The PDK used here is IHP SG13G2 with a modified .lib file: the timing, capacitance and power values were changed, while the .lef, .gds and wire RC files are unchanged. All results below are for the modified .lib, and differ from what the original PDK gives.

$ cat src/rtl/score_digit_splitter.sv
// score_digit_splitter
// Converts an unsigned binary score (0..MAX_VAL) into a tens value and a
// units value by repeated subtraction of ten. This block feeds the two-digit
// 7-segment converter.
//
// While no result exists, and while a conversion is running, the outputs
// carry the pending code PEND_TENS/PEND_UNITS. The converter displays that
// code as "--".
//
// Optional feature, selected by the macro SCORE_CLAMP_EN:
//   defined   - a score above MAX_VAL is clamped to MAX_VAL at capture.
//   undefined - a score above MAX_VAL is rejected. The block stays idle and
//               its outputs return to the pending code.
module score_digit_splitter #(
    parameter int SCORE_W    = 7,
    parameter int MAX_VAL    = 100,
    parameter int PEND_TENS  = 25,
    parameter int PEND_UNITS = 5
) (
    input  logic               clk,
    input  logic               rst,
    input  logic               score_valid,
    input  logic [SCORE_W-1:0] score,
    input  logic               clear,
    output logic               busy,
    output logic               done,
    output logic [4:0]         Tens,
    output logic [3:0]         Units
);

    localparam logic [1:0] S_IDLE = 2'd0;
    localparam logic [1:0] S_DIV  = 2'd1;
    localparam logic [1:0] S_OUT  = 2'd2;

    localparam logic [SCORE_W-1:0] MAX_V   = SCORE_W'(MAX_VAL);
    localparam logic [SCORE_W-1:0] TEN_V   = SCORE_W'(10);
    localparam logic [4:0]         P_TENS  = 5'(PEND_TENS);
    localparam logic [3:0]         P_UNITS = 4'(PEND_UNITS);
    localparam logic [4:0]         TCNT_MAX = 5'd31;

    logic [1:0]         r_state;
    logic [SCORE_W-1:0] r_rem;
    logic [4:0]         r_tcnt;
    logic               r_busy;
    logic               r_done;
    logic [4:0]         r_tens;
    logic [3:0]         r_units;

    logic               w_over;
    logic               w_accept;
    logic [SCORE_W-1:0] w_load;

    // Decide how an out-of-range score is treated at capture time.
    always_comb begin
        w_over = (score > MAX_V);
`ifdef SCORE_CLAMP_EN
        w_accept = 1'b1;
        w_load   = w_over ? MAX_V : score;
`else
        w_accept = !w_over;
        w_load   = score;
`endif
    end

    // Run the capture / subtract-by-ten / publish sequence.
    // Clear takes priority over every other action.
    always_ff @(posedge clk or posedge rst) begin
        if (rst) begin
            r_state <= S_IDLE;
            r_rem   <= '0;
            r_tcnt  <= '0;
            r_busy  <= 1'b0;
            r_done  <= 1'b0;
            r_tens  <= P_TENS;
            r_units <= P_UNITS;
        end else if (clear) begin
            r_state <= S_IDLE;
            r_busy  <= 1'b0;
            r_done  <= 1'b0;
            r_tens  <= P_TENS;
            r_units <= P_UNITS;
        end else begin
            r_done <= 1'b0;
            case (r_state)
                S_IDLE: begin
                    if (score_valid) begin
                        // Accepted or rejected, the display goes back to "--".
                        r_tens  <= P_TENS;
                        r_units <= P_UNITS;
                        if (w_accept) begin
                            r_rem   <= w_load;
                            r_tcnt  <= '0;
                            r_busy  <= 1'b1;
                            r_state <= S_DIV;
                        end
                    end
                end
                S_DIV: begin
                    if (r_rem >= TEN_V) begin
                        r_rem  <= r_rem - TEN_V;
                        r_tcnt <= (r_tcnt == TCNT_MAX) ? TCNT_MAX : r_tcnt + 5'd1;
                    end else begin
                        r_state <= S_OUT;
                    end
                end
                S_OUT: begin
                    // The remainder is below ten here, so the low nibble is the
                    // complete units digit.
                    r_tens  <= r_tcnt;
                    r_units <= r_rem[3:0];
                    r_done  <= 1'b1;
                    r_busy  <= 1'b0;
                    r_state <= S_IDLE;
                end
                default: begin
                    r_state <= S_IDLE;
                    r_busy  <= 1'b0;
                end
            endcase
        end
    end

    assign busy  = r_busy;
    assign done  = r_done;
    assign Tens  = r_tens;
    assign Units = r_units;

endmodule
$ cat config.mk
export PLATFORM = ihp-sg13g2
export DESIGN_NAME = score_digit_splitter
export DESIGN_NICKNAME = d
export VERILOG_FILES = /design/src/rtl/score_digit_splitter.sv
export SDC_FILE = /design/constraint.sdc
export NUM_CORES = 1
export LEC_CHECK = 0
export BUFFER_PORTS_ARGS = -buffer_cell sg13g2_buf_2
export CAP_MARGIN = 10
export CORE_MARGIN = 24
export CORE_UTILIZATION = 50
export CTS_BUF_LIST = sg13g2_buf_8 sg13g2_buf_16
export CTS_CLUSTER_SIZE = 7
export DETAILED_ROUTE_END_ITERATION = 16
export HOLD_SLACK_MARGIN = 0.06
export LIB_FILES = /design/modified/sg13g2_stdcell_typ_1p20V_25C.lib
export PLACE_DENSITY = 0.77
export REMOVE_ABC_BUFFERS = 1
export SYNTH_ARGS = -nofsm -noshare
export SYNTH_HDL_FRONTEND = slang
export SYNTH_SLANG_ARGS = --single-unit
$ cat constraint.sdc
create_clock -name clk -period 1.16 [get_ports clk]
set_clock_uncertainty 0.05 [all_clocks]
set_input_delay 0.058 -clock clk [delete_from_list [all_inputs] [get_ports clk]]
set_output_delay 0.058 -clock clk [all_outputs]
set_load 0.005 [all_outputs]
$ cat ihp-sg13g2_excerpts/config.mk
# Some lines of ihp-sg13g2/config.mk
# The design's config.mk overrides what is set with ?=.
export DONT_USE_CELLS += \
sg13g2_lgcp_1 \
sg13g2_sighold \
sg13g2_slgcp_1 \
sg13g2_dfrbp_2
export CORE_MARGIN ?= 17.5
export PLACE_DENSITY ?= 0.65
export MIN_ROUTING_LAYER    ?= Metal2
export MAX_ROUTING_LAYER    ?= Metal5
$ cat ihp-sg13g2_excerpts/tech.lef
# Some lines of ihp-sg13g2/lef/sg13g2_tech.lef
LAYER Metal2
  TYPE ROUTING ;
  DIRECTION VERTICAL ;
  PITCH 0.48 ;
  WIDTH 0.20 ;
END Metal2
LAYER Metal3
  TYPE ROUTING ;
  DIRECTION HORIZONTAL ;
  PITCH 0.42 ;
  WIDTH 0.20 ;
END Metal3
LAYER Metal4
  TYPE ROUTING ;
  DIRECTION VERTICAL ;
  PITCH 0.48 ;
  WIDTH 0.20 ;
END Metal4
LAYER Metal5
  TYPE ROUTING ;
  DIRECTION HORIZONTAL ;
  PITCH 0.42 ;
  WIDTH 0.20 ;
END Metal5
# Some lines of ihp-sg13g2/lef/sg13g2_stdcell.lef
SITE CoreSite
  CLASS CORE ;
  SIZE 0.48 BY 3.78 ;
END CoreSite
$ cat ihp-sg13g2_excerpts/setRC.tcl
# Some lines of ihp-sg13g2/setRC.tcl
# kohm/um and pF/um, for estimates until the routed wires are extracted.
set_layer_rc -layer Metal2 -resistance 2.53519E-03 -capacitance 1.69121E-04
set_layer_rc -layer Metal3 -resistance 1.54329E-03 -capacitance 1.82832E-04
set_layer_rc -layer Metal4 -resistance 6.31424E-04 -capacitance 1.66454E-04
set_layer_rc -layer Metal5 -resistance 6.84051E-04 -capacitance 8.57431E-05
set_wire_rc -signal -resistance 2.07259E-03 -capacitance 1.73072E-04
set_wire_rc -clock -resistance 2.48603E-03 -capacitance 1.44812E-04
$ cat ihp-sg13g2_excerpts/modified/cells.lib
/* modified .lib (not the original values) */
/* Excerpt of the modified library that the flow read. It holds, for a selection of cell families,
   the type with the most instances after synthesis of run 1. It also covers part of the worst setup
   path after layout of run 1. Some of that path's arcs have their delay table, with only the index
   points near the path's slews and loads. Of an arc's conditions, only those that set its delay on
   the path are kept. Further tables are examples, with their first few index points only.
   Everything else is left out. */
/* /design/modified/sg13g2_stdcell_typ_1p20V_25C.lib (modified) */
library (sg13g2_stdcell_typ_1p20V_25C) {
  delay_model : table_lookup;
  capacitive_load_unit (1,pf);
  leakage_power_unit : "1pW";
  time_unit : "1ns";
  voltage_unit : "1V";
  nom_voltage : 1.2;
  power_lut_template (POWER_7x7ds1) {
    variable_1 : input_transition_time;
    variable_2 : total_output_net_capacitance;
  }
  lu_table_template (TIMING_DELAY_7x7ds1) {
    variable_1 : input_net_transition;
    variable_2 : total_output_net_capacitance;
  }
  power_lut_template (passive_POWER_7x1ds1) {
    variable_1 : input_transition_time;
  }
  cell (sg13g2_a21o_1) {
    area : 12.7008;
    pin (X) {
      direction : "output";
      function : "((A1*A2)+B1)";
      timing () {
        related_pin : "A1";
        timing_sense : positive_unate;
        timing_type : combinational;
        when : "!B1";
        cell_rise (TIMING_DELAY_7x7ds1) {
          index_1 ("0.0186, 0.0966, 0.174, 0.3294");
          index_2 ("0.001, 0.0234");
          values ( \
            "0.0823841, 0.154489", \
            "0.118976, 0.191208", \
            "0.144908, 0.218286", \
            "0.183105, 0.257878" \
          );
        }
      }
    }
    pin (A1) {
      direction : "input";
      capacitance : 0.00353285;
      rise_capacitance : 0.00352297;
      fall_capacitance : 0.00354275;
    }
    pin (A2) {
      direction : "input";
      capacitance : 0.00364954;
      rise_capacitance : 0.00370681;
      fall_capacitance : 0.00359226;
    }
    pin (B1) {
      direction : "input";
      capacitance : 0.00342112;
      rise_capacitance : 0.00350475;
      fall_capacitance : 0.0033375;
    }
  }
  cell (sg13g2_a21oi_1) {
    area : 9.072;
    cell_leakage_power : 92.7264;
    pin (Y) {
      direction : "output";
      function : "!((A1*A2)+B1)";
      internal_power () {
        related_pin : "B1";
        rise_power (POWER_7x7ds1) {
          index_1 ("0.0186, 0.0966");
          index_2 ("0.001, 0.0234");
          values ( \
            "0.00277802, 0.0033323", \
            "0.00270439, 0.00302401" \
          );
        }
      }
    }
    pin (A1) {
      direction : "input";
      capacitance : 0.0039181;
      rise_capacitance : 0.0038817;
      fall_capacitance : 0.0039545;
    }
    pin (A2) {
      direction : "input";
      capacitance : 0.00396434;
      rise_capacitance : 0.00402457;
      fall_capacitance : 0.00390411;
    }
    pin (B1) {
      direction : "input";
      capacitance : 0.00374178;
      rise_capacitance : 0.00383344;
      fall_capacitance : 0.00365013;
    }
  }
  cell (sg13g2_and2_1) {
    area : 9.072;
    cell_leakage_power : 101.831;
    pin (X) {
      direction : "output";
      function : "(A*B)";
    }
    pin (A) {
      direction : "input";
      capacitance : 0.00287309;
      rise_capacitance : 0.00287514;
      fall_capacitance : 0.00287104;
    }
    pin (B) {
      direction : "input";
      capacitance : 0.00286582;
      rise_capacitance : 0.00292613;
      fall_capacitance : 0.0028055;
    }
  }
  cell (sg13g2_and2_2) {
    area : 10.8864;
    pin (X) {
      direction : "output";
      function : "(A*B)";
      timing () {
        related_pin : "A";
        timing_sense : positive_unate;
        timing_type : combinational;
        cell_fall (TIMING_DELAY_7x7ds1) {
          index_1 ("0.0186, 0.0966, 0.174");
          index_2 ("0.001, 0.0468, 0.078");
          values ( \
            "0.0766922, 0.147176, 0.186052", \
            "0.118659, 0.190303, 0.229395", \
            "0.147452, 0.221343, 0.260366" \
          );
        }
      }
    }
    pin (A) {
      direction : "input";
      capacitance : 0.00286866;
      rise_capacitance : 0.00287318;
      fall_capacitance : 0.00286413;
    }
    pin (B) {
      direction : "input";
      capacitance : 0.00288514;
      rise_capacitance : 0.00295089;
      fall_capacitance : 0.00281938;
    }
  }
  cell (sg13g2_buf_1) {
    area : 7.2576;
    cell_leakage_power : 136.793;
    pin (X) {
      direction : "output";
      function : "A";
      timing () {
        related_pin : "A";
        timing_sense : positive_unate;
        timing_type : combinational;
        cell_fall (TIMING_DELAY_7x7ds1) {
          index_1 ("0.0186, 0.0966, 0.174");
          index_2 ("0.001, 0.0234, 0.039");
          values ( \
            "0.0574411, 0.117601, 0.155624", \
            "0.0931746, 0.154928, 0.193023", \
            "0.114909, 0.178176, 0.216389" \
          );
        }
      }
    }
    pin (A) {
      direction : "input";
      capacitance : 0.00303294;
      rise_capacitance : 0.00307226;
      fall_capacitance : 0.00299363;
    }
  }
  cell (sg13g2_dfrbpq_1) {
    area : 48.9888;
    cell_leakage_power : 520.726;
    pin (Q) {
      direction : "output";
      function : "IQ";
      timing () {
        related_pin : "CLK";
        timing_sense : non_unate;
        timing_type : rising_edge;
        cell_fall (TIMING_DELAY_7x7ds1) {
          index_1 ("0.0186, 0.0966");
          index_2 ("0.001, 0.0234");
          values ( \
            "0.152742, 0.207027", \
            "0.189975, 0.244384" \
          );
        }
      }
    }
    pin (CLK) {
      direction : "input";
      capacitance : 0.00390525;
      rise_capacitance : 0.00418678;
      fall_capacitance : 0.00357679;
      internal_power () {
        rise_power (passive_POWER_7x1ds1) {
          index_1 ("0.0186, 0.0966");
          values ( \
            "0.0186691, 0.0180162" \
          );
        }
      }
    }
    pin (D) {
      direction : "input";
      capacitance : 0.00200166;
      rise_capacitance : 0.00198744;
      fall_capacitance : 0.00201591;
    }
    pin (RESET_B) {
      direction : "input";
      capacitance : 0.00717219;
      rise_capacitance : 0.00718619;
      fall_capacitance : 0.00716052;
    }
    ff (IQ,IQN) {
      clear : "RESET_B'";
      clocked_on : "CLK";
      next_state : "D";
    }
  }
  cell (sg13g2_inv_1) {
    area : 5.4432;
    cell_leakage_power : 42.8422;
    pin (Y) {
      direction : "output";
      function : "!(A)";
      timing () {
        related_pin : "A";
        timing_sense : negative_unate;
        timing_type : combinational;
        cell_rise (TIMING_DELAY_7x7ds1) {
          index_1 ("0.0186, 0.0966");
          index_2 ("0.001, 0.0234, 0.039");
          values ( \
            "0.0259115, 0.10697, 0.161453", \
            "0.0501901, 0.160498, 0.217151" \
          );
        }
      }
    }
    pin (A) {
      direction : "input";
      capacitance : 0.00312552;
      rise_capacitance : 0.00318193;
      fall_capacitance : 0.00306912;
    }
  }
  cell (sg13g2_mux2_1) {
    area : 18.144;
    cell_leakage_power : 214.315;
    pin (X) {
      direction : "output";
      function : "(!S*A0)+(S*A1)";
      timing () {
        related_pin : "S";
        timing_sense : negative_unate;
        timing_type : combinational;
        when : "(A0 * !A1)";
        cell_rise (TIMING_DELAY_7x7ds1) {
          index_1 ("0.0186, 0.0966, 0.174");
          index_2 ("0.001, 0.0234, 0.039");
          values ( \
            "0.106317, 0.17002, 0.210208", \
            "0.136954, 0.200752, 0.240954", \
            "0.156007, 0.219782, 0.25991" \
          );
        }
      }
    }
    pin (A0) {
      direction : "input";
      capacitance : 0.00311422;
      rise_capacitance : 0.00316177;
      fall_capacitance : 0.00306665;
    }
    pin (A1) {
      direction : "input";
      capacitance : 0.00323076;
      rise_capacitance : 0.00327813;
      fall_capacitance : 0.0031834;
    }
    pin (S) {
      direction : "input";
      capacitance : 0.00565635;
      rise_capacitance : 0.00570818;
      fall_capacitance : 0.00560451;
    }
  }
  cell (sg13g2_nand2_1) {
    area : 7.2576;
    cell_leakage_power : 83.683;
    pin (Y) {
      direction : "output";
      function : "!(A*B)";
    }
    pin (A) {
      direction : "input";
      capacitance : 0.00357855;
      rise_capacitance : 0.00363027;
      fall_capacitance : 0.00352683;
    }
    pin (B) {
      direction : "input";
      capacitance : 0.00369287;
      rise_capacitance : 0.00383908;
      fall_capacitance : 0.00354665;
    }
  }
  cell (sg13g2_nand3_1) {
    area : 9.072;
    pin (Y) {
      direction : "output";
      function : "!(A*B*C)";
      timing () {
        related_pin : "C";
        timing_sense : negative_unate;
        timing_type : combinational;
        cell_fall (TIMING_DELAY_7x7ds1) {
          index_1 ("0.0186, 0.0966");
          index_2 ("0.001, 0.0234");
          values ( \
            "0.0800115, 0.269518", \
            "0.11605, 0.313268" \
          );
        }
      }
    }
    pin (A) {
      direction : "input";
      capacitance : 0.00357091;
      rise_capacitance : 0.00361552;
      fall_capacitance : 0.00352631;
    }
    pin (B) {
      direction : "input";
      capacitance : 0.00373177;
      rise_capacitance : 0.00386249;
      fall_capacitance : 0.00360105;
    }
    pin (C) {
      direction : "input";
      capacitance : 0.00369417;
      rise_capacitance : 0.00384431;
      fall_capacitance : 0.00354403;
    }
  }
  cell (sg13g2_nor2_1) {
    area : 7.2576;
    cell_leakage_power : 55.5587;
    pin (Y) {
      direction : "output";
      function : "!(A+B)";
      timing () {
        related_pin : "A";
        timing_sense : negative_unate;
        timing_type : combinational;
        cell_rise (TIMING_DELAY_7x7ds1) {
          index_1 ("0.0186, 0.0966, 0.174");
          index_2 ("0.001, 0.0234, 0.039");
          values ( \
            "0.0457232, 0.18848, 0.286339", \
            "0.0715156, 0.222404, 0.320592", \
            "0.0855301, 0.252004, 0.351444" \
          );
        }
      }
    }
    pin (A) {
      direction : "input";
      capacitance : 0.00416573;
      rise_capacitance : 0.00412669;
      fall_capacitance : 0.00420478;
    }
    pin (B) {
      direction : "input";
      capacitance : 0.00399911;
      rise_capacitance : 0.00410009;
      fall_capacitance : 0.00389812;
    }
  }
  cell (sg13g2_o21ai_1) {
    area : 9.072;
    cell_leakage_power : 141.837;
    pin (Y) {
      direction : "output";
      function : "!((A1+A2)*B1)";
      timing () {
        related_pin : "A1";
        timing_sense : negative_unate;
        timing_type : combinational;
        cell_rise (TIMING_DELAY_7x7ds1) {
          index_1 ("0.0186, 0.0966");
          index_2 ("0.001, 0.0234");
          values ( \
            "0.0755309, 0.252699", \
            "0.107744, 0.289316" \
          );
        }
      }
      internal_power () {
        related_pin : "B1";
        rise_power (POWER_7x7ds1) {
          index_1 ("0.0186, 0.0966");
          index_2 ("0.001, 0.0234");
          values ( \
            "0.00288265, 0.00375682", \
            "0.0026216, 0.00335506" \
          );
        }
      }
    }
    pin (A1) {
      direction : "input";
      capacitance : 0.00354013;
      rise_capacitance : 0.00363739;
      fall_capacitance : 0.00344287;
    }
    pin (A2) {
      direction : "input";
      capacitance : 0.00350763;
      rise_capacitance : 0.00370392;
      fall_capacitance : 0.00331134;
    }
    pin (B1) {
      direction : "input";
      capacitance : 0.00337011;
      rise_capacitance : 0.0034646;
      fall_capacitance : 0.00327562;
    }
  }
  cell (sg13g2_or2_1) {
    area : 9.072;
    cell_leakage_power : 85.0223;
    pin (X) {
      direction : "output";
      function : "(A+B)";
      timing () {
        related_pin : "A";
        timing_sense : positive_unate;
        timing_type : combinational;
        cell_rise (TIMING_DELAY_7x7ds1) {
          index_1 ("0.0186, 0.0966");
          index_2 ("0.001, 0.0234, 0.039");
          values ( \
            "0.0789134, 0.171277, 0.232084", \
            "0.130943, 0.224039, 0.28492" \
          );
        }
      }
    }
    pin (A) {
      direction : "input";
      capacitance : 0.00318469;
      rise_capacitance : 0.0031725;
      fall_capacitance : 0.00319687;
    }
    pin (B) {
      direction : "input";
      capacitance : 0.00296328;
      rise_capacitance : 0.00303016;
      fall_capacitance : 0.0028964;
    }
  }
}
Results with the modified .lib:
Use of the excerpt's cells after synthesis of run 1.
Instances and area: dfrbpq_1 (count 25, area 1224.7 um2); o21ai_1 (count 20, area 181.4 um2); inv_1 (count 19, area 103.4 um2); a21oi_1 (count 16, area 145.2 um2); nand2_1 (count 11, area 79.8 um2); nand3_1 (count 8, area 72.6 um2); nor2_1 (count 5, area 36.3 um2); a21o_1 (count 4, area 50.8 um2); and2_1 (count 3, area 27.2 um2); mux2_1 (count 2, area 36.3 um2); or2_1 (count 2, area 18.1 um2); buf_1 (count 2, area 14.5 um2); types not in the excerpt (9) (count 19, area 204.8 um2); total (count 136, area 2195.2 um2).

Slew, load and delay along the final worst setup path of run 1. Loads are pin plus wire capacitance. Wire resistance can move a delay away from a plain table lookup.

Path type: reg2reg. Clock arrival at the launching flip-flop: 0.1664 ns.

Arc by arc: dfrbpq_1 (timing arc CLK to Q, edge in and out rise to fall, input wire delay 0.0000 ns, input slew 0.0345 ns, fanout 2, load capacitance 0.0078 pF, cell delay 0.1767 ns); o21ai_1 (timing arc A1 to Y, edge in and out fall to rise, input wire delay 0.0000 ns, input slew 0.0324 ns, fanout 2, load capacitance 0.0119 pF, cell delay 0.1675 ns); a21o_1 (timing arc A1 to X, edge in and out rise to rise, input wire delay 0.0002 ns, input slew 0.1667 ns, fanout 1, load capacitance 0.0072 pF, cell delay 0.1628 ns); nand3_1 (timing arc C to Y, edge in and out rise to fall, input wire delay 0.0001 ns, input slew 0.0471 ns, fanout 2, load capacitance 0.0078 pF, cell delay 0.1518 ns); buf_1 (timing arc A to X, edge in and out fall to fall, input wire delay 0.0001 ns, input slew 0.1333 ns, fanout 1, load capacitance 0.0050 pF, cell delay 0.1145 ns); and2_2 (timing arc A to X, edge in and out fall to fall, input wire delay 0.0001 ns, input slew 0.0314 ns, fanout 2, load capacitance 0.0273 pF, cell delay 0.1238 ns); buf_8 (timing arc A to X, edge in and out fall to fall, input wire delay 0.0004 ns, input slew 0.0636 ns, fanout 6, load capacitance 0.0408 pF, cell delay 0.1071 ns); mux2_1 (timing arc S to X, edge in and out fall to rise, input wire delay 0.0014 ns, input slew 0.0340 ns, fanout 1, load capacitance 0.0024 pF, cell delay 0.1163 ns).

Arrival time: 1.2892 ns. Data required time: 1.1637 ns. Slack: -0.1255 ns.

Results with the modified .lib:
==> results of run 1 <==
## through the flow
stage	utilization [%]	setup WS [ns]	setup TNS, ns	std cells
finish	73.4	-0.125	-0.925	208
global route	73.4	-0.184	-1.76	208
CTS	72.3	-0.0840	-0.603	208
detailed placement	66.8	-0.230	-1.66	195
global placement	66.8	-0.0882	-0.638	195
floorplan	-	-0.503	-5.16	132
## worst max-delay path: cells and delay by family, from the launching register on
kind	cells	cell delay (ns)
compound gates	2	0.33
simple gates	2	0.27
mux	1	0.12
buf+inv	2	0.22
flops	1	0.18
## cell type report
type	count	share of cell area, %
Clock buffer	5	4.01
Clock inverter	3	0.556
Inverter	19	3.70
Multi-Input combinational cell	88	29.7
Sequential cell	25	41.7
Timing Repair Buffer	68	20.3
## path summary, 6_finish.rpt
path | from | end | slack (ns) | cells after the start
max reg2reg | r_rem[2] | r_tcnt[0] | -0.13 | 7
max in group asynchronous | rst | done | 0.51 | 3
min | score[0] | r_rem[0] | 0.12 | 3
min reg2reg | r_rem[0] | Units[0] | 0.26 | 1
min in group asynchronous | rst | r_rem[3] | 0.29 | 2
max | r_rem[2] | r_tcnt[0] | -0.13 | 7
## power by group through the flow
stage / logic (uW) / clock network [uW] / registers, uW
global route: 669 / 905 / 2320
CTS: 578 / 872 / 2310
finish: 615 / 862 / 2310
global placement: 497 / 0 / 2310
detailed placement: 514 / 0 / 2320
floorplan: 227 / 0 / 2340
## layer usage
layer / part of all wire (%) / GRT usage, % / wire length, um
Metal4: 7.4 / 0.445 / 360
Metal2: 54 / 15.3 / 2630
Metal5: 0 / 0 / 0
Metal3: 39 / 7.68 / 1890
## cell usage in the layout (no fill, tap or decap), drive strengths merged
cell,instances
buf,73
dfrbpq,25
inv,22
o21ai,20
a21oi,16
nand2,11
nand3,8
a22oi,7
nor2,5
a21o,4
and2,3
nand2b,3
or2,2
nand4,2
mux2,2
nor3,2
nor2b,1
and4,1
or4,1
## state kept, by name, summed over array words and instances (netlist names)
name / flops
Tens: 5
Units: 4
busy: 1
done: 1
r_rem: 7
r_state: 2
r_tcnt: 5
## cell families (layout without fill, tap and decap cells)
logic type | count (synthesis) | after routing
AO/OA/AOI/OAI | 47 | 47
AND/OR/NAND/NOR | 39 | 39
flip-flops | 25 | 25
buffers and inverters | 23 | 95
multiplexers | 2 | 2
## what timing repair did
action / CTS / global route
gates cloned: 0 / 0
setup buffers: 5 / 1
setup endpoints to repair: 12 / 14
gates resized for setup: 11 / 7
pin swaps: 5 / 5
==> impl_metrics.ini, run 1 <==
[sta]
hold_violations = 0
drv_fanout = 0
setup-violations-final = 11
setup_ws_ns = -0.125
drv_slew = 0
slew_headroom_pct = 89.2
rsz0062_at_grt = yes
timing.final.crit_share_pct = 111
finalCriticalPeriod_ns = 1.29
worstMarginPinSlew_ns = 0.272
max_freq_ghz = 0.778
holdWs_ns = 0.117

[synth]
yosys-top-cells-count = 25 x dfrbpq_1, 20 x o21ai_1, 19 x inv_1, 16 x a21oi_1, 11 x nand2_1
muxShareOfSynthArea_pct = 1.65
synth.most_common_cell = dfrbpq_1
yosys_most_used_dff = dfrbpq_1
yosys_warnings = 1
synth_seq_cells = 25
synthTopCellsByArea = dfrbpq_1 56%, o21ai_1 8.3%, a21oi_1 6.6%
seq_area_frac_synth_pct = 55.8
synth_top_area_share_pct = 55.8
synthSimpleGateAreaFrac_pct = 15.5
ys_types = 21
synthCells = 136
netlist_area_sq_um = 2200
avgSynthCellArea_sq_um = 16.1
synth-xor-area-share_pct = 0
synth_compound_area_share_pct = 20.7
synth_comb_area_leader = compound AO/OA/AOI/OAI gates
synth_top_area_cell = dfrbpq_1

[finish]
num_antenna_cells = 0
drive_gt1_share_pct = 22.1
seqCellArea_sq_um = 1230
fin_nets = 218
n_fill_cell = 195
stdcell_area_sq_um = 2940
syn2layout_area_growth_pct = 33.9
multiInputGateArea_sq_um = 873

[power]
power.density_nw_per_um2 = 1290
swShare_pct = 16.2
p_leak_uw = 0.0875
seq_power_share_pct = 61.0
clkPwrFrac_pct = 22.8
power_uw = 3790
p_int_uw = 3170
ir_drop_mv = 17.2
combPwrFrac_pct = 16.2
p_switching_uw = 614

[drt]
ant_nets = 0
wire_per_inst_um = 23.4
drcViolationCount = 0
dr.pass1.iters = 4
wirelength_um = 4880
first_iter_violations = 105
vias_per_cell = 5.90
vias = 1227

[placed_design]
place.gp.congestion = 0.489
io_buffers = 21
dpl-instance-area_sq_um = 2670
dp_hpwl_um = 3690

[clock_network]
htreeDepth = 2
numCtsBuffers = 5
insertion_delay_ns = 0.17
clockBufferDepth = 2
tritoncts = done
cts_root_buf = buf_8
clk_pin_slew_ns = 0.03
clkSinkCount = 25
cts_hold_buf = 0

[worst_setup_path]
end_kind = register
cpPeakStageDelay_ns = 0.18
cp_data_arrival_time_ns = 1.29
cp-start-kind = register
critPathKind = reg -> reg
cp_cell_sequence = o21ai_1, a21o_1, nand3_1, buf_1, and2_2, buf_8, mux2_1
required_ns = 1.16
crit_fanout = 6
cpMaxStageDelayCell = dfrbpq_1

[global_routing]
grt_pass1_wl_um = 7860
grt_pass1_vias = 1242
grt_usage_pct = 5.60
antenna_found_initial = 0
grt_max_degree = 9
overflow = 0

[floorplanning]
nWellTaps = 0
io_pins = 22
rows = 16
coreArea_sq_um = 4010
die_w_um = 114
die-area_sq_um = 13100
dieHeight_um = 114
initial_utilization_pct = 54.8

[run]
cap_violations = 0

[run_status]
violations = negative setup slack
outcome = finished with violations

[worst_hold_path]
hold_path.class = in -> reg
Note: power is estimated with default switching activity, not from simulation.
==> inputs of run 2 (changes only) <==
==> constraint.sdc (replaced) <==
create_clock -name clk -period 1.16 [get_ports clk]
set_clock_uncertainty 0.05 [all_clocks]
set_input_delay 0.232 -clock clk [delete_from_list [all_inputs] [get_ports clk]]
set_output_delay 0.232 -clock clk [all_outputs]
set_load 0.005 [all_outputs]
Results with the modified .lib:
==> run 2 against run 1 <==
The run still ends with negative setup slack unresolved. Fmax shrank 2.6%. Sequential power is essentially flat. First-iteration DRC count grew 13%. Sequential cell count is the same. Worst setup slack lost 0.035 ns.
==> impl_metrics.ini, run 2 (synthesized netlist as in run 1, its figures left out) <==
[sta]
drv_fanout = 0
drv_slew = 0
timing.final.crit_share_pct = 114
finalCriticalPeriod_ns = 1.32
setup-violations-final = 12
slew_headroom_pct = 89.0
max_freq_ghz = 0.758
setup_ws_ns = -0.160
hold_violations = 0
worstMarginPinSlew_ns = 0.275
rsz0062_at_grt = yes

[run]
cap_violations = 0

[run_status]
violations = negative setup slack
outcome = finished with violations

[clock_network]
numCtsBuffers = 5
clk_pin_slew_ns = 0.04
tritoncts = done
insertion_delay_ns = 0.17
clockBufferDepth = 2
htreeDepth = 2
cts_hold_buf = 0
clkSinkCount = 25
cts_root_buf = buf_8

[worst_setup_path]
cp_top_family = compound AO/OA/AOI/OAI gates
timing.rr.start = r_rem[2]
critPathKind = reg -> reg
crit_path_start = r_rem[2]
cp_data_arrival_time_ns = 1.31
required_ns = 1.15
cpPeakStageDelay_ns = 0.28
cpMaxStageDelayCell = or4_1
critPathBufInv = 1
end_kind = register
rrSetupSlack_ns = -0.16
cp_common_cell = o21ai_1
crit_fanout = 3
cp_cell_sequence = o21ai_1, buf_1, nand2_2, or4_1, o21ai_1, a22oi_1
cp-start-kind = register

[floorplanning]
coreArea_sq_um = 4010
initial_utilization_pct = 54.8
rows = 16
dieHeight_um = 114
nWellTaps = 0
die_w_um = 114
die-area_sq_um = 13100
io_pins = 22

[finish]
fin_nets = 223
largest-register = r_rem
mostFrequentLayoutCells = 43 x buf_1, 24 x dfrbpq_1, 23 x buf_2
drive_gt1_share_pct = 21.1
syn2layout_area_growth_pct = 36.8
layout_commonest_cell = buf_1
largest_reg_flops = 7
num_antenna_cells = 0

[power]
seq_power_share_pct = 60.3
ir_drop_mv = 13.8
p_leak_uw = 0.0875
p_switching_uw = 623
combPwrFrac_pct = 16.9
swShare_pct = 16.3
clkPwrFrac_pct = 22.8
p_int_uw = 3200
power.density_nw_per_um2 = 1270
power_uw = 3820

[placed_design]
dp_hpwl_um = 3680
place_ws_ns = -0.282
place.gp.congestion = 0.467
io_buffers = 21

[global_routing]
antenna_found_initial = 0
grt_max_degree = 9
grt_usage_pct = 5.43
overflow = 0
grt_pass1_wl_um = 7700
grt_pass1_vias = 1287

[worst_hold_path]
hold_path_startpoint = r_rem[0]
hold_path.class = reg -> reg

[drt]
wirelength_um = 4790
ant_nets = 0
wl_metal4_um = 341
dr.pass1.iters = 4
first_iter_violations = 119
vias = 1284
drcViolationCount = 0
top_layer_used = Metal4
vias_per_cell = 6.03
wire_per_inst_um = 22.5
dr_wl_metal3_um = 1960
wl_metal2_um = 2490
==> run 2: final timing paths <==
check	to	cells past startpoint
max	r_rem[6]	6
min reg2reg	Units[0]	1
max reg2reg	r_rem[6]	6
min	Units[0]	1
max in group asynchronous	done	3
min in group asynchronous	r_rem[0]	2
==> run 2: timing repair <==
action                                  CTS  global route
pin swaps                                 8             2
setup buffers                             2             1
endpoints found under the setup margin   13            20
resized for setup                        12             4
==> run 2: power groups by stage <==
stage	registers [uW]	logic (uW)	clock network (uW)
6_report	2300	647	870
3_5_place_dp	2320	554	0
3_3_place_gp	2320	532	0
4_1_cts	2300	619	879
2_1_floorplan	2340	227	0
5_1_grt	2310	702	905
==> run 2: final cells by class <==
cell class / count / area [sq um]
Clock buffer: 5 / 118
Sequential cell: 25 / 1230
Inverter: 19 / 109
Timing Repair Buffer: 73 / 668
Fill cell: 184 / 1000
Clock inverter: 3 / 16.3
Multi-Input combinational cell: 88 / 865
==> run 2: stage by stage <==
| step | setup TNS [ns] | utilization, % | instances | hold slack [ns] | instance area [sq um] |
|---|---|---|---|---|---|
| global placement | -2.31 | 68.5 | 202 | 0.242 | 2750 |
| global route | -2.07 | 75.0 | 213 | 0.273 | 3000 |
| floorplan | -7.77 | - | 132 | 0.220 | 2160 |
| CTS | -1.02 | 74.2 | 212 | 0.260 | 2970 |
| finish | -1.23 | 75.0 | 213 | 0.250 | 3000 |
| detailed placement | -3.16 | 68.5 | 202 | 0.249 | 2750 |
==> run 2: metal layers <==
metal	vias to the layer above	global-route usage (%)
Metal5	-	0
Metal2	580	13.8
Metal4	0	0.594
Metal3	61	8.05
Metal1	643	-
==> inputs of run 3 (changes only) <==
--- a/config.mk
+++ b/config.mk
@@ -5,16 +5,16 @@
 export SDC_FILE = /design/constraint.sdc
 export NUM_CORES = 1
 export LEC_CHECK = 0
-export BUFFER_PORTS_ARGS = -buffer_cell sg13g2_buf_2
 export CAP_MARGIN = 10
 export CORE_MARGIN = 24
-export CORE_UTILIZATION = 50
+export CORE_UTILIZATION = 54
 export CTS_BUF_LIST = sg13g2_buf_8 sg13g2_buf_16
 export CTS_CLUSTER_SIZE = 7
 export DETAILED_ROUTE_END_ITERATION = 16
+export DONT_BUFFER_PORTS = 1
 export HOLD_SLACK_MARGIN = 0.06
 export LIB_FILES = /design/modified/sg13g2_stdcell_typ_1p20V_25C.lib
-export PLACE_DENSITY = 0.77
+export PLACE_DENSITY = 0.76
 export REMOVE_ABC_BUFFERS = 1
 export SYNTH_ARGS = -nofsm -noshare
 export SYNTH_HDL_FRONTEND = slang
Results with the modified .lib:
==> run 3 against run 2 <==
The flow still finishes with violations (negative setup slack). Routed wire length increased by 5.0%. Fmax down 2.1%. Sequential power about the same. Clock power rose by 1%. Core utilization shrank 2.7 points. Count of clock-buffer cells in the layout stayed put. Die area fell by 4.3%. Register-to-register slack got worse by 0.03 ns. Via count shrank 5.6%.
==> impl_metrics.ini, run 3 (synthesized netlist as in run 1, its figures left out) <==
[clock_network]
htreeDepth = 2
numCtsBuffers = 5
clockBufferDepth = 2
cts_root_buf = buf_8
insertion_delay_ns = 0.17
clk_pin_slew_ns = 0.03
cts_hold_buf = 0
clkSinkCount = 25
tritoncts = done

[placed_design]
place_ws_ns = -0.231
place.gp.congestion = 0.498
dp_hpwl_um = 3620
io_buffers = 0

[drt]
ant_nets = 0
vias_per_cell = 6.55
wire_per_inst_um = 27.1
wirelength_um = 5020
vias = 1212
first_iter_violations = 114
drcViolationCount = 0
dr.pass1.iters = 4

[floorplanning]
rows = 16
dieHeight_um = 112
coreArea_sq_um = 3830
initial_utilization_pct = 57.3
io_pins = 22
die-area_sq_um = 12500
die_w_um = 112
nWellTaps = 0

[run_status]
violations = negative setup slack
outcome = finished with violations

[finish]
n_fill_cell = 165
drive_gt1_share_pct = 17.8
syn2layout_area_growth_pct = 26.2
mostFrequentLayoutCells = 32 x buf_1, 23 x dfrbpq_1, 20 x inv_1, 20 x o21ai_1, 10 x nand2_1
fin_nets = 195
num_antenna_cells = 0
fin_util_pct = 72.3
largest-register = r_rem
largest_reg_flops = 7
layout_commonest_cell = buf_1

[worst_hold_path]
hold_end = r_rem[0]
hold_path_startpoint = score[0]
hold_path.class = in -> reg
worstHoldPathCells = 1

[power]
power_uw = 3810
p_leak_uw = 0.0899
power.density_nw_per_um2 = 1380
ir_drop_mv = 6.61

[sta]
drv_fanout = 0
drv_slew = 0
timing.final.crit_share_pct = 116
finalSetupTns_ns = -1.90
rsz0062_at_grt = yes
setup_ws_ns = -0.188
setup-violations-final = 12
holdWs_ns = 0.136
worstMarginPinSlew_ns = 0.263
max_freq_ghz = 0.742
finalCriticalPeriod_ns = 1.35
slew_headroom_pct = 89.5
hold_violations = 0

[worst_setup_path]
cp_data_arrival_time_ns = 1.35
required_ns = 1.16
timing.rr.end = r_tcnt[1]
cp-start-kind = register
critPathKind = reg -> reg
timing.rr.start = r_rem[2]
crit_fanout = 3
worstRegToRegCells = 7
rrSetupSlack_ns = -0.19
end_kind = register

[global_routing]
grt_max_degree = 9
grt_pass1_wl_um = 7880
grt_usage_pct = 5.94
overflow = 0
grt_pass1_vias = 1215
antenna_found_initial = 0

[run]
cap_violations = 0
==> run 3: cell types whose count changed in the layout (fill, tap and decap cells not counted), moves of 2 or more <==
cell     delta
a21oi_1     -2
a21oi_2     +2
buf_1      -11
buf_2      -15
==> run 3: repair_timing <==
action | in CTS | in global routing
setup endpoints to repair | 11 | 20
pin swaps | 6 | 5
gates resized for setup | 6 | 20
setup buffers | 9 | 2
cloned | 0 | 0
==> run 3: worst max-delay path, stage by stage (launching register included) <==
cell	delay (ns)
dfrbpq_1	0.18
o21ai_1	0.18
a21o_1	0.16
nand3_1	0.21
and2_2	0.20
buf_8	0.11
buf_8	0.08
a21oi_2	0.06
==> run 3: area by class of cell <==
cell class / count / area [sq um] / share of cell area, %
multi-input combinational: 88 / 884 / 31.9
sequential: 25 / 1230 / 44.3
clock inverter: 3 / 16.3 / 0.589
timing repair buffer: 45 / 414 / 14.9
inverter: 19 / 111 / 3.99
clock buffer: 5 / 118 / 4.26
==> run 3: worst max-delay path by stage <==
| stage | startpoint | endpoint | slack [ns] | cells after the start |
|---|---|---|---|---|
| 2_1_floorplan | r_rem[1] | r_tcnt[0] | -0.50 | 5 |
| 3_3_place_gp | score[1] | r_tcnt[1] | -0.14 | 7 |
| 3_5_place_dp | score[1] | r_tcnt[2] | -0.23 | 7 |
| 4_1_cts | r_rem[1] | r_rem[6] | -0.15 | 7 |
| 5_1_grt | r_rem[2] | r_rem[3] | -0.29 | 7 |
| 6_report | r_rem[2] | r_tcnt[1] | -0.19 | 7 |
==> run 3: layer usage <==
layer | part of all wire (%) | wire length [um] | up-vias | GRT usage, %
Metal1 | - | - | 589 | -
Metal4 | 8.8 | 443 | 0 | 0.652
Metal2 | 50 | 2530 | 554 | 15.4
Metal5 | 0 | 0 | - | 0
Metal3 | 41 | 2050 | 69 | 8.59
==> run 3: report_power, final <==
part	switching (uW)	internal (uW)
logic	308	317
registers	56.6	2250
clock network	274	606
total	639	3170
==> run 3: stage by stage <==
step | area, sq um | instances
4_1_cts | 2690 | 188
6_report | 2770 | 185
3_5_place_dp | 2470 | 171
5_1_grt | 2770 | 185
2_1_floorplan | 2160 | 132
3_3_place_gp | 2470 | 171
